## src/rtl/saturn_bus_controller.sv

```systemverilog
// -----------------------------------------------------------------------------
// saturn_bus_controller
//
// Drives a Saturn-style nibble bus from an external four-phase sequencer.
// After reset it issues LOAD_PC with a 5-nibble start address (LSN first),
// then PC_READ, then reads nibbles forever until HALT_AFTER nibbles have been
// read, after which it halts until the next reset.
//
// Optional feature (macro SATURN_BUS_DEBUG_CHAR_EN):
//   defined   - every read nibble is shown as an ASCII hex character on
//               o_char_to_send, with a one-clock o_debug_cycle in phase 3
//               that freezes the external phase sequencer.
//   undefined - o_char_to_send = 8'h00, o_debug_cycle = 0; reads, counting
//               and halt behave the same.
//
// Parameters
//   HALT_AFTER        number of data nibbles read before halting (1..65535)
//
// Ports
//   i_clk             single clock, rising-edge active
//   i_reset           asynchronous active-high reset
//   i_phases          one-hot bus phase (informational)
//   i_phase           encoded bus phase 0..3 (the controller acts on this)
//   i_cycle_ctr       bus cycle count (informational)
//   o_bus_clk_en      bus strobe, high for the phase-1 clock of active cycles
//   o_bus_is_data     0 = command nibble, 1 = address/data nibble
//   o_bus_nibble_out  nibble driven to the bus
//   i_bus_nibble_in   nibble returned by the ROM, sampled in phase 2
//   o_debug_cycle     freezes the phase sequencer for one clock
//   o_char_to_send    ASCII hex of the last nibble read
//   o_halt            controller finished
// -----------------------------------------------------------------------------
module saturn_bus_controller #(
  parameter int HALT_AFTER = 16
) (
  input  logic        i_clk,
  input  logic        i_reset,
  input  logic [3:0]  i_phases,
  input  logic [1:0]  i_phase,
  input  logic [31:0] i_cycle_ctr,
  output logic        o_bus_clk_en,
  output logic        o_bus_is_data,
  output logic [3:0]  o_bus_nibble_out,
  input  logic [3:0]  i_bus_nibble_in,
  output logic        o_debug_cycle,
  output logic [7:0]  o_char_to_send,
  output logic        o_halt
);

  typedef enum logic [2:0] {
    LOAD_PC_CMD,
    LOAD_PC_ADDR,
    PC_READ_CMD,
    READ,
    HALTED
  } state_t;

  localparam logic [3:0]  CMD_LOAD_PC = 4'h6;
  localparam logic [3:0]  CMD_PC_READ = 4'h2;
  localparam logic [19:0] START_ADDR  = 20'h00000;
  localparam logic [2:0]  LAST_ADDR   = 3'd4;

  state_t      state_q, state_d;
  logic        running_q, running_d;   // cycle 0 has begun since reset
  logic [2:0]  addr_cnt_q, addr_cnt_d; // index of the address nibble on the bus
  logic [15:0] read_cnt_q, read_cnt_d;
  logic        is_data_q, is_data_d;
  logic [3:0]  nibble_q, nibble_d;

  logic        sample;   // clock on which the ROM nibble is captured
  logic        hold;     // phase 3 is being stretched by a debug cycle
  logic        advance;  // last clock of phase 3: end of the bus cycle

  // The sequencer holds phase 3 for one extra clock during a debug cycle; only
  // the second phase-3 clock ends the bus cycle, so state advances once.
  assign sample  = running_q && (state_q == READ) && (i_phase == 2'd2);
  assign advance = running_q && (i_phase == 2'd3) && !hold;

  // Strobe is decoded from the live phase so it lines up with phase 1 exactly;
  // running_q is cleared asynchronously, so reset kills it at once.
  assign o_bus_clk_en     = running_q && (state_q != HALTED) && (i_phase == 2'd1);
  assign o_bus_is_data    = is_data_q;
  assign o_bus_nibble_out = nibble_q;
  assign o_halt           = (state_q == HALTED);

  // NOTE: async reset clears every control register, so outputs drop the
  // moment i_reset rises rather than at the next clock edge.
  always_ff @(posedge i_clk or posedge i_reset) begin
    if (i_reset) begin
      state_q    <= LOAD_PC_CMD;
      running_q  <= 1'b0;
      addr_cnt_q <= '0;
      read_cnt_q <= '0;
      is_data_q  <= 1'b0;
      nibble_q   <= 4'h0;
    end else begin
      // NOTE: non-blocking assignments so every register sees the values from
      // before this edge, independent of statement order.
      state_q    <= state_d;
      running_q  <= running_d;
      addr_cnt_q <= addr_cnt_d;
      read_cnt_q <= read_cnt_d;
      is_data_q  <= is_data_d;
      nibble_q   <= nibble_d;
    end
  end

  always_comb begin
    // NOTE: every variable gets a default before any branch, so no path
    // leaves one unassigned and no latch is inferred.
    state_d    = state_q;
    running_d  = running_q;
    addr_cnt_d = addr_cnt_q;
    read_cnt_d = read_cnt_q;
    is_data_d  = is_data_q;
    nibble_d   = nibble_q;

    if (!running_q) begin
      // Out of reset: start cycle 0 (LOAD_PC) on the first phase 0 seen.
      if (i_phase == 2'd0) begin
        running_d = 1'b1;
        is_data_d = 1'b0;
        nibble_d  = CMD_LOAD_PC;
      end
    end else begin
      unique case (state_q)
        LOAD_PC_CMD: begin
          if (advance) begin
            state_d    = LOAD_PC_ADDR;
            addr_cnt_d = '0;
            is_data_d  = 1'b1;
            nibble_d   = START_ADDR[3:0];
          end
        end
        LOAD_PC_ADDR: begin
          if (advance) begin
            if (addr_cnt_q == LAST_ADDR) begin
              state_d   = PC_READ_CMD;
              is_data_d = 1'b0;
              nibble_d  = CMD_PC_READ;
            end else begin
              addr_cnt_d = addr_cnt_q + 3'd1;
              nibble_d   = START_ADDR[{addr_cnt_d, 2'b00} +: 4];
            end
          end
        end
        PC_READ_CMD: begin
          if (advance) begin
            state_d   = READ;
            is_data_d = 1'b1;
            nibble_d  = 4'h0;
          end
        end
        READ: begin
          if (sample) read_cnt_d = read_cnt_q + 16'd1;
          if (advance && (read_cnt_q == 16'(HALT_AFTER))) state_d = HALTED;
        end
        HALTED: ;
        default: state_d = LOAD_PC_CMD;
      endcase
    end
  end

`ifdef SATURN_BUS_DEBUG_CHAR_EN
  logic       dbg_q;
  logic [7:0] char_q;

  function automatic logic [7:0] to_hex_ascii(input logic [3:0] n);
    // 0..9 -> '0'..'9' (0x30..), A..F -> 'A'..'F' (0x41 = 0x37 + 0xA)
    return (n < 4'd10) ? (8'h30 + {4'h0, n}) : (8'h37 + {4'h0, n});
  endfunction

  // Captured on the phase-2 edge, so the debug strobe covers the first phase-3
  // clock and the character stays until the next read replaces it.
  always_ff @(posedge i_clk or posedge i_reset) begin
    if (i_reset) begin
      dbg_q  <= 1'b0;
      char_q <= 8'h00;
    end else begin
      dbg_q <= sample;
      if (sample) char_q <= to_hex_ascii(i_bus_nibble_in);
    end
  end

  assign hold           = dbg_q;
  assign o_debug_cycle  = dbg_q;
  assign o_char_to_send = char_q;
`else
  assign hold           = 1'b0;
  assign o_debug_cycle  = 1'b0;
  assign o_char_to_send = 8'h00;
`endif

  // Informational inputs; the ROM nibble is only consumed in the debug build.
  logic unused_inputs;
  assign unused_inputs = ^{i_phases, i_cycle_ctr, i_bus_nibble_in};

endmodule

```

## config.mk

```make
export PLATFORM = asap7
export DESIGN_NAME = saturn_bus_controller
export DESIGN_NICKNAME = d
export VERILOG_FILES = /design/src/rtl/saturn_bus_controller.sv
export SDC_FILE = /design/constraint.sdc
export NUM_CORES = 1
export LEC_CHECK = 0
export BUFFER_PORTS_ARGS = -buffer_cell BUFx4_ASAP7_75t_R
export CAP_MARGIN = 30
export CORE_UTILIZATION = 40
export CORNER = TC
export DETAILED_ROUTE_END_ITERATION = 12
export PLACE_DENSITY = 0.76
export SLEW_MARGIN = 20
export SYNTH_ARGS = -nofsm -noshare
export SYNTH_HDL_FRONTEND = slang
export SYNTH_SLANG_ARGS = --single-unit
```

## constraint.sdc

```tcl
# times in ps, capacitances in fF
create_clock -name i_clk -period 440 [get_ports i_clk]
set_clock_uncertainty 10 [all_clocks]
set_input_delay 110 -clock i_clk [delete_from_list [all_inputs] [get_ports i_clk]]
set_output_delay 110 -clock i_clk [all_outputs]
set_load 5 [all_outputs]
```

* Yosys cells after proc, flatten, opt, wreduce, memory -nomap -nowiden
Index checks and enable logic that the tools add are counted.
** Storage, ports and cells
- Bits in registers :: 28
- Input bits :: 44
- Output and inout bits :: 16
- Logic and storage cells :: 70
** Cells by class
- Add/subtract/negate cells :: 2
- Eq/ne operators :: 20
- Shifts and indexed selects :: 1
- Multiplexer cells :: 24
- Bitwise operators :: 1
- Reduce and logical (&&, ||, !) cells :: 16
** Operators with widths (number)
- $mux 3 :: 8
- $mux 4 :: 5
- $shiftx 20x6->4 const A :: 1
- $add 16x1->16 const B :: 1
- $eq 16x5->1 const B :: 1
- $pmux 3 s5 :: 1
- $ne 2x2->1 const B :: 5
- $reduce_and 5->1 :: 2
- $ne 3x3->1 const B :: 3
- $pmux 4 s2 :: 1
- $mux 1 :: 7
- $reduce_and 7->1 :: 1
- $eq 3x2->1 const B :: 2
- $eq 3x3->1 const B :: 2
- $logic_and 1x1->1 :: 6
- $ne 3x2->1 const B :: 2
- $pmux 3 s2 :: 1
- $eq 2x2->1 const B :: 2
- $reduce_and 4->1 :: 1
- $reduce_bool 2->1 :: 2
- $add 3x1->3 const B :: 1
- $eq 3x1->1 const B :: 1
- $logic_not 3->1 :: 1
- $reduce_and 3->1 :: 1
- 6 further kinds :: 6

* Longest topological paths before layout
Gate-level depths: netlist (run 1).
- Depth after elaboration :: 6
- Gate-level depth with buffers :: 8
- Depth with buffers taken out :: 5

* Worst setup path before layout (run 1)
No wires, ideal clock.
- Path kind :: in2reg
- Start :: input i_phase[1]
- End :: register read_cnt_q[13]
- Library setup time :: 18.9 ps
- Arrival :: 324.3 ps
- Data required time :: 411.1 ps
- Setup slack :: 86.8 ps
- Stages on the path :: 7
- Path buffers :: 2
- Path through :: INVx1 OR5x1 BUFx3 OR4x1 BUFx3 OR4x1 XOR2x2
** On the way
- Cells in the longest elaborated chain, start to end :: 3
** Ends and longest elaborated chain
- start: declaration :: RTL line 39 : input logic [1:0] i_phase,
- $eq 2x2->1 :: RTL line 76 : assign sample = running_q && (state_q == READ) && (i_phase == 2'd2);
- $logic_and 1x1->1 :: RTL line 76
- $reduce_and 3->1 (no source line)
- end signal: assignment :: RTL line 102 : read_cnt_q <= read_cnt_d;
- end: declaration :: RTL line 66 : logic [15:0] read_cnt_q, read_cnt_d;
Every way passes these cells.
A chain may end at the register's enable or synchronous reset.

* Worst setup path after layout (run 1)
- Start :: register state_q[2]
- End :: output o_bus_clk_en
** On the way
- Cells in the longest elaborated chain, start to end :: 3
** Ends and longest elaborated chain
- start: declaration :: RTL line 63 : state_t state_q, state_d;
- start signal: assignment :: RTL line 99 : state_q <= state_d;
- $ne 3x3->1 :: RTL line 81 : assign o_bus_clk_en = running_q && (state_q != HALTED) && (i_phase == 2'd1);
- $logic_and 1x1->1 (2 in series) :: RTL line 81
- end: declaration :: RTL line 41 : output logic o_bus_clk_en,
Every way passes these cells.

==> flow_metrics.tcl, run 1 <==
set metrics [dict create \
    cp.arrival_ps 277 \
    final_util_pct 47.5 \
    route.detailed.drc 0 \
    ys_types 28 \
    cp_max_fo 7 \
    p_sw_share_pct 33.7 \
    grt_setup_unrepaired "false" \
    drive_gt1_share_pct 22.7 \
    final_antenna_net_count 0 \
    ys_top_cells_by_area "DFFASRHQNx1, XOR2x2, OR4x1" \
    grt_pass1_vias 1224 \
    period_minus_slack_ps 397 \
    synth_seq_cells 26 \
    async_flop_share_pct 100 \
    vias 1287 \
    leakage_nw 15.6 \
    dr_wl_m3_um 157 \
    drt_first_pass_iters 2 \
    area.growth.synth_to_final_pct 15.1 \
    yosys_warnings 1 \
    ioPinCount 60 \
    vias_per_cell 5.75 \
    wl_per_cell_um 1.39 \
    instances_no_fill 224 \
    combinationalPowerShare_pct 27.2 \
    max_cap_violations 0 \
    cts_inserted_buffers 3 \
    status "finished, final reports clean" \
    critPathKind "flop to output port" \
    die_w_um 9.21 \
    clk_latency_ps 51 \
    pre_cts_slack_ps 45.0 \
    max-clock-path-buffers 2 \
    yosysSeqAreaShare_pct 47.3 \
    tightest_slew_ps 212 \
    synthesis.area_um2 20.8 \
    gp_congestion 0.517 \
    end_kind "output port" \
    cts_setup_buffers 0 \
    final-setup-viol-count 0 \
    grt_max_degree 27 \
    final_max_slew_viol_count 0 \
    die-area_um2 84.9 \
    p_int_mw 0.142 \
    synth-main-ff-cell "DFFASRHQNx1" \
    row_count 26 \
    worst_slack_ps 43.5 \
    crit_required_ps 320 \
    start_util_pct 41.3 \
    total_power_mw 0.214 \
    cts_sinks 26 \
    dp_hpwl_um 241 \
    p_seq_share_pct 56.2 \
    clkPwrFrac_pct 16.6 \
    fp.dieH_um 9.21 \
    p_switching_mw 0.0719 \
    port_buffers 8 \
    htreeDepth 1 \
    m2Wirelength_um 128 \
    drt_iter0_drc 23 \
    diodes 0 \
    final_cell_mix "DFFASRHQNx1, TIEHIx1, INVx1, XOR2x2, TIELOx1" \
    setup_tns_ps 0 \
    postCtsHoldBufs 0 \
    synth_top_cell_by_area "DFFASRHQNx1" \
    hold_violations 0 \
    syn_inst 139 \
    hp-class "flop to flop" \
    grtUsageTotal_pct 4.74 \
    cts_tree "built" \
    ir_drop_mv 1.95 \
    coreArea_um2 50.4 \
    ctsRootBufferMaster "BUFx2" \
    grt.overflow.total 0 \
    cts.clk_slew.worst_paths_ps 43 \
    max_slew_margin_pct 33.8 \
    synth_top_area_share_pct 47.3 \
    routed_wl_um 311 \
    nets 217 \
    power.density_mw_per_mm2 8920 \
    grt_pass1_wl_um 533 \
    cp-start-kind "flop" \
    fin_crit_sh_pct 90.1 \
    syn_avg_cell_area_um2 0.150 \
    placed_cells 220 \
    max_freq_mhz 2520 \
    ctsResizeCount 0 \
    wl_m4_um 14 \
]
[cells in the mapped netlist, drive strengths merged (2+ instances only)]
cell / n
DFFASRHQN: 26
INV: 15
BUF: 14
XOR2: 11
OR4: 9
AND2: 8
OR3: 8
AND4: 7
OAI21: 6
AO21: 5
NAND2: 4
AND3: 3
NOR2: 3
OR2: 3
OR5: 3
AOI21: 2
OA211: 2
XNOR2: 2
[cell type report]
type / count / area, um2
sequential: 26 / 9.86
clock buffer: 4 / 0.394
fill: 280 / 26.5
tap: 52 / 1.52
multi-input combinational: 82 / 9.10
inverter: 15 / 0.656
tie: 37 / 1.62
timing repair buffer: 8 / 0.816
[registers in the layout, indices dropped and copies added, names as in the netlist]
signal / count
running_q: 1
read_cnt_q: 16
o_bus_nibble_out: 2
addr_cnt_q: 3
state_q: 3
o_bus_is_data: 1
[stage by stage]
stage | hold WS, ps | area [um2]
final | 46.0 | 24.0
after global routing | 48.7 | 24.0
after CTS | 47.2 | 24.0
after detailed placement | 49.0 | 23.6
after global placement | 47.2 | 23.6
after floorplan | 45.1 | 22.4
[cell families after synthesis]
kind of cell    Yosys count  synth area share [%]
compound gates           19                  10.6
simple gates             50                  23.0
buf+inv                  29                  8.54
flops                    26                  47.3
other cells               2                 0.420
xor+xnor                 13                  10.0
[power by group through the flow]
| stage | Sequential (mW) | Clock (mW) | Combinational (mW) |
|---|---|---|---|
| 3_5_place_dp | 0.122 | 0 | 0.0587 |
| 6_report | 0.120 | 0.0355 | 0.0581 |
| 4_1_cts | 0.120 | 0.0361 | 0.0586 |
| 5_1_grt | 0.122 | 0.0380 | 0.0610 |
| 2_1_floorplan | 0.118 | 0 | 0.0524 |
| 3_3_place_gp | 0.122 | 0 | 0.0577 |
[critical path: stages, from the launching register on]
cell         delay (ps)
DFFASRHQNx1          86
INVx1                33
AND2x2               32
OR4x1                37
INVx1                 9
BUFx4                28
[final timing paths]
kind	from	end	slack [ps]	depth (start not counted)
setup / recovery	state_q[2]	o_bus_clk_en	43	5
hold / removal	o_bus_nibble_out[2]	o_bus_nibble_out[2]	46	1
setup reg to reg	state_q[1]	read_cnt_q[13]	63	5
hold reg to reg	o_bus_nibble_out[2]	o_bus_nibble_out[2]	46	1
max in group asynchronous	i_reset	state_q[2]	280	2
min in group asynchronous	i_reset	addr_cnt_q[1]	104	2
[routing by layer]
layer	part of all wire [%]	GRT usage [%]
M5	3.5	1.84
M4	4.5	1.19
M6	0	0
M7	0	0
M3	50	9.73
M2	41	10.3
Power figures use the tool's default switching activity.
==> run 2: changes to the inputs <==
Settings changed: CTS_BUF_LIST set to BUFx2_ASAP7_75t_R, RECOVER_POWER set to 50.
==> flow_metrics.tcl, run 2 (synthesis gave the netlist of run 1 again) <==
set metrics [dict create \
    whs_endpoint "o_bus_nibble_out[2]" \
    grt_setup_unrepaired "false" \
    drive_gt1_share_pct 22.7 \
    cts_sinks 26 \
    worstReg2RegEnd "read_cnt_q[13]" \
    grt_pass1_wl_um 533 \
    reg2reg_depth 5 \
    nets 217 \
    reg2reg_from "state_q[1]" \
    max_cap_violations 0 \
    status "finished, final reports clean" \
    combinationalPowerShare_pct 28.1 \
    final_cell_mix "DFFASRHQNx1, TIEHIx1, INVx1, XOR2x2, TIELOx1" \
    cts_inserted_buffers 3 \
    final_antenna_net_count 0 \
    grtUsageTotal_pct 4.74 \
    setup_tns_ps 0 \
    placed_cells 220 \
    period_minus_slack_ps 398 \
    instances_no_fill 224 \
    diodes 0 \
    final_max_slew_viol_count 0 \
    p_int_mw 0.135 \
    row_count 26 \
    final_util_pct 47.3 \
    port_buffers 8 \
    die-area_um2 84.9 \
    grt_pass1_vias 1224 \
    crit_required_ps 320 \
    max_freq_mhz 2520 \
    pre_cts_slack_ps 45.0 \
    hp-class "flop to flop" \
    ioPinCount 60 \
    hold_start "o_bus_nibble_out[2]" \
    cp-start-kind "flop" \
    final-setup-viol-count 0 \
    routed_wl_um 311 \
    clk_latency_ps 51 \
    ctsRootBufferMaster "BUFx2" \
    worst_slack_ps 42.5 \
    ctsResizeCount 0 \
    end_kind "output port" \
    clkPwrFrac_pct 13.9 \
    gp_congestion 0.517 \
    cp.arrival_ps 278 \
    drt_first_pass_iters 2 \
    largestRegisters "read_cnt_q: 16 flops, addr_cnt_q: 3 flops, state_q: 3 flops" \
    cts.clk_slew.worst_paths_ps 44 \
    tightest_slew_ps 212 \
    grt_max_degree 27 \
    grt.overflow.total 0 \
    min_path_cells 1 \
    power.density_mw_per_mm2 8680 \
    dp_hpwl_um 241 \
    vias 1287 \
    ir_drop_mv 1.97 \
    cts_setup_buffers 0 \
    largest_reg_flops 16 \
    leakage_nw 15.5 \
    dr_wl_m3_um 157 \
    m2Wirelength_um 128 \
    cts_tree "built" \
    top_register "read_cnt_q" \
    vias_per_cell 5.75 \
    fp.dieH_um 9.21 \
    drt_iter0_drc 23 \
    ff2ff_setup_slack_ps 62 \
    coreArea_um2 50.4 \
    critPathKind "flop to output port" \
    hold_violations 0 \
    htreeDepth 1 \
    die_w_um 9.21 \
    fin_crit_sh_pct 90.3 \
    postCtsHoldBufs 0 \
    route.detailed.drc 0 \
    max_slew_margin_pct 33.8 \
    max-clock-path-buffers 2 \
    total_power_mw 0.207 \
    cp_max_fo 7 \
    wl_m4_um 14 \
    n_fill_cell 280 \
    p_sw_share_pct 34.9 \
    start_util_pct 41.3 \
    wl_per_cell_um 1.39 \
    area.growth.synth_to_final_pct 14.5 \
    p_seq_share_pct 58.0 \
    p_switching_mw 0.0723 \
]
run 2: per-stage QoR:
| stage | hold slack (ps) | cell area [um2] |
|---|---|---|
| after detailed placement | 49.0 | 23.6 |
| after global routing | 48.7 | 23.8 |
| after floorplan | 45.1 | 22.4 |
| final | 46.0 | 23.8 |
| after CTS | 47.3 | 23.8 |
| after global placement | 47.2 | 23.6 |
run 2: how the worst max path moves through the flow:
| stage | startpoint | end | depth (start not counted) |
|---|---|---|---|
| 2_1_floorplan | i_phase[1] | read_cnt_q[13] | 7 |
| 3_3_place_gp | i_phase[1] | read_cnt_q[13] | 6 |
| 3_5_place_dp | i_phase[1] | read_cnt_q[13] | 6 |
| 4_1_cts | state_q[2] | o_bus_clk_en | 5 |
| 5_1_grt | state_q[2] | o_bus_clk_en | 5 |
| 6_report | state_q[2] | o_bus_clk_en | 5 |
run 2: power groups by stage:
stage               clock, mW  combinational, mW  sequential (mW)
floorplan                   0             0.0524            0.118
global placement            0             0.0577            0.122
detailed placement          0             0.0587            0.122
CTS                    0.0296             0.0586            0.120
global route           0.0314             0.0610            0.122
finish                 0.0289             0.0581            0.120
run 2: per-layer routing:
layer  vias to the layer above  global-route usage [%]  part of all wire [%]
M1                         497                       -                     -
M2                         723                    10.3                    41
M3                          50                    9.73                    50
M4                          17                    1.19                   4.5
M5                           0                    1.84                   3.5
M6                           0                       0                     0
M7                           -                       0                     0
run 2: area by class of cell:
type                       instances  area [um2]  share of cell area [%]
clock buffer                       3       0.219                   0.917
clock inverter                     1      0.0583                   0.245
inverter                          15       0.656                    2.75
multi-input combinational         82        9.10                    38.2
sequential                        26        9.86                    41.3
tap                               52        1.52                    6.36
tie                               37        1.62                    6.79
timing repair buffer               8       0.816                    3.43
run 2: worst max-delay path, stage by stage (launching register included):
cell and delay [ps]:
DFFASRHQNx1 86, INVx1 33, AND2x2 32, OR4x1 37
INVx1 9, BUFx4 28
==> run 3: changes to the inputs <==
Settings changed: CORE_ASPECT_RATIO set to 0.9.
==> flow_metrics.tcl, run 3 (synthesis gave the netlist of run 1 again) <==
set metrics [dict create \
    end_kind "output port" \
    gp_congestion 0.502 \
    grt_pass1_vias 1172 \
    ioPinCount 60 \
    vias 1294 \
    final_util_pct 46.8 \
    finalInstanceArea_um2 23.9 \
    fin_crit_sh_pct 90.9 \
    dp_hpwl_um 226 \
    leakage_nw 15.6 \
    die-area_um2 84.9 \
    cp_top_family "flip-flops" \
    cp-start-kind "flop" \
    ctsRootBufferMaster "BUFx2" \
    max_cap_violations 0 \
    hold_violations 0 \
    crit_required_ps 320 \
    drt_first_pass_iters 3 \
    grt_setup_unrepaired "false" \
    cp_max_fo 7 \
    start_util_pct 40.8 \
    cts_setup_buffers 0 \
    worst_slack_ps 39.9 \
    cts_tree "built" \
    grtUsageTotal_pct 4.64 \
    nets 218 \
    max_slew_margin_pct 32.8 \
    critPathKind "flop to output port" \
    worst_path_max_delay_cell "DFFASRHQNx1" \
    hp-class "flop to flop" \
    fp.dieH_um 8.84 \
    dpl_cell_area_um2 23.6 \
    whs_ps 44.7 \
    vias_per_cell 5.80 \
    grt_pass1_wl_um 504 \
    multi_input_area_um2 9.10 \
    ctsResizeCount 0 \
    top_register "read_cnt_q" \
    grt_max_degree 27 \
    die_w_um 9.60 \
    clk_latency_ps 51 \
    total_power_mw 0.207 \
    cp_num_buf_inv 3 \
    largestRegisters "read_cnt_q: 16 flops, addr_cnt_q: 3 flops, state_q: 3 flops" \
    routed_wl_um 301 \
    crit_chain "INVx1 -> AND2x2 -> OR4x1 -> INVx1 -> BUFx4" \
    max-clock-path-buffers 2 \
    diodes 0 \
    final-setup-viol-count 0 \
    cts_sinks 26 \
    drt_iter0_drc 11 \
    max_freq_mhz 2500 \
    final_antenna_net_count 0 \
    cp.arrival_ps 280 \
    port_buffers 8 \
    route.detailed.drc 0 \
    wl_per_cell_um 1.35 \
    setup_tns_ps 0 \
    tightest_slew_ps 215 \
    drive_gt1_share_pct 23.1 \
    placed_cells 219 \
    area.growth.synth_to_final_pct 14.6 \
    cts.clk_slew.worst_paths_ps 45 \
    max_stage_delay_ps 86 \
    ir_drop_mv 1.93 \
    coreArea_um2 51.0 \
    ff_latch_area_um2 9.86 \
    row_count 25 \
    period_minus_slack_ps 400 \
    cts_inserted_buffers 3 \
    timing.critical_path.mode_cell "INVx1" \
    final_max_slew_viol_count 0 \
    postCtsHoldBufs 0 \
    final_cell_mix "DFFASRHQNx1, TIEHIx1, INVx1, XOR2x2, TIELOx1" \
    n_fill_cell 257 \
    pre_cts_slack_ps 68.8 \
    largest_reg_flops 16 \
    power.density_mw_per_mm2 8670 \
    instances_no_fill 223 \
    status "finished, final reports clean" \
    htreeDepth 1 \
    grt.overflow.total 0 \
]
run 3: cell types whose count changed in the layout (fill, tap and decap cells not counted), sizes merged:
cell  delta
BUF      +1
run 3: path summary, 6_finish.rpt:
| path | from | to | slack [ps] | depth (start not counted) |
|---|---|---|---|---|
| worst max-delay path | state_q[2] | o_bus_clk_en | 40 | 5 |
| worst min-delay path | o_bus_nibble_out[2] | o_bus_nibble_out[2] | 45 | 1 |
| worst max register to register | state_q[1] | read_cnt_q[13] | 86 | 5 |
| worst min register to register | o_bus_nibble_out[2] | o_bus_nibble_out[2] | 45 | 1 |
| max in group asynchronous | i_reset | addr_cnt_q[1] | 280 | 2 |
| min in group asynchronous | i_reset | read_cnt_q[6] | 103 | 2 |
run 3: per-layer routing:
layer	vias up	track usage [%]	wire (um)
M7	-	0	0
M6	0	0	0
M5	0	1.94	11
M4	14	1.34	20
M3	59	8.35	141
M2	722	11.2	127
M1	499	-	-
run 3: area by class of cell:
| class | count | area share [%] |
|---|---|---|
| tap | 50 | 6.11 |
| multi-input combinational | 82 | 38.1 |
| clock buffer | 3 | 0.916 |
| sequential | 26 | 41.3 |
| inverter | 15 | 2.75 |
| timing repair buffer | 9 | 3.79 |
| tie | 37 | 6.78 |
| clock inverter | 1 | 0.244 |
run 3: report_power, final:
part	switching [mW]	total (mW)	internal (mW)
Clock	0.0212	0.0290	0.00774
Sequential	0.0263	0.120	0.0936
Combinational	0.0246	0.0580	0.0335
run 3: worst register-to-register path, stage delays in order (launching register included):
cell,delay (ps)
DFFASRHQNx1,94
OR2x2,38
OR5x1,55
OR4x1,62
OR4x1,47
XOR2x2,35
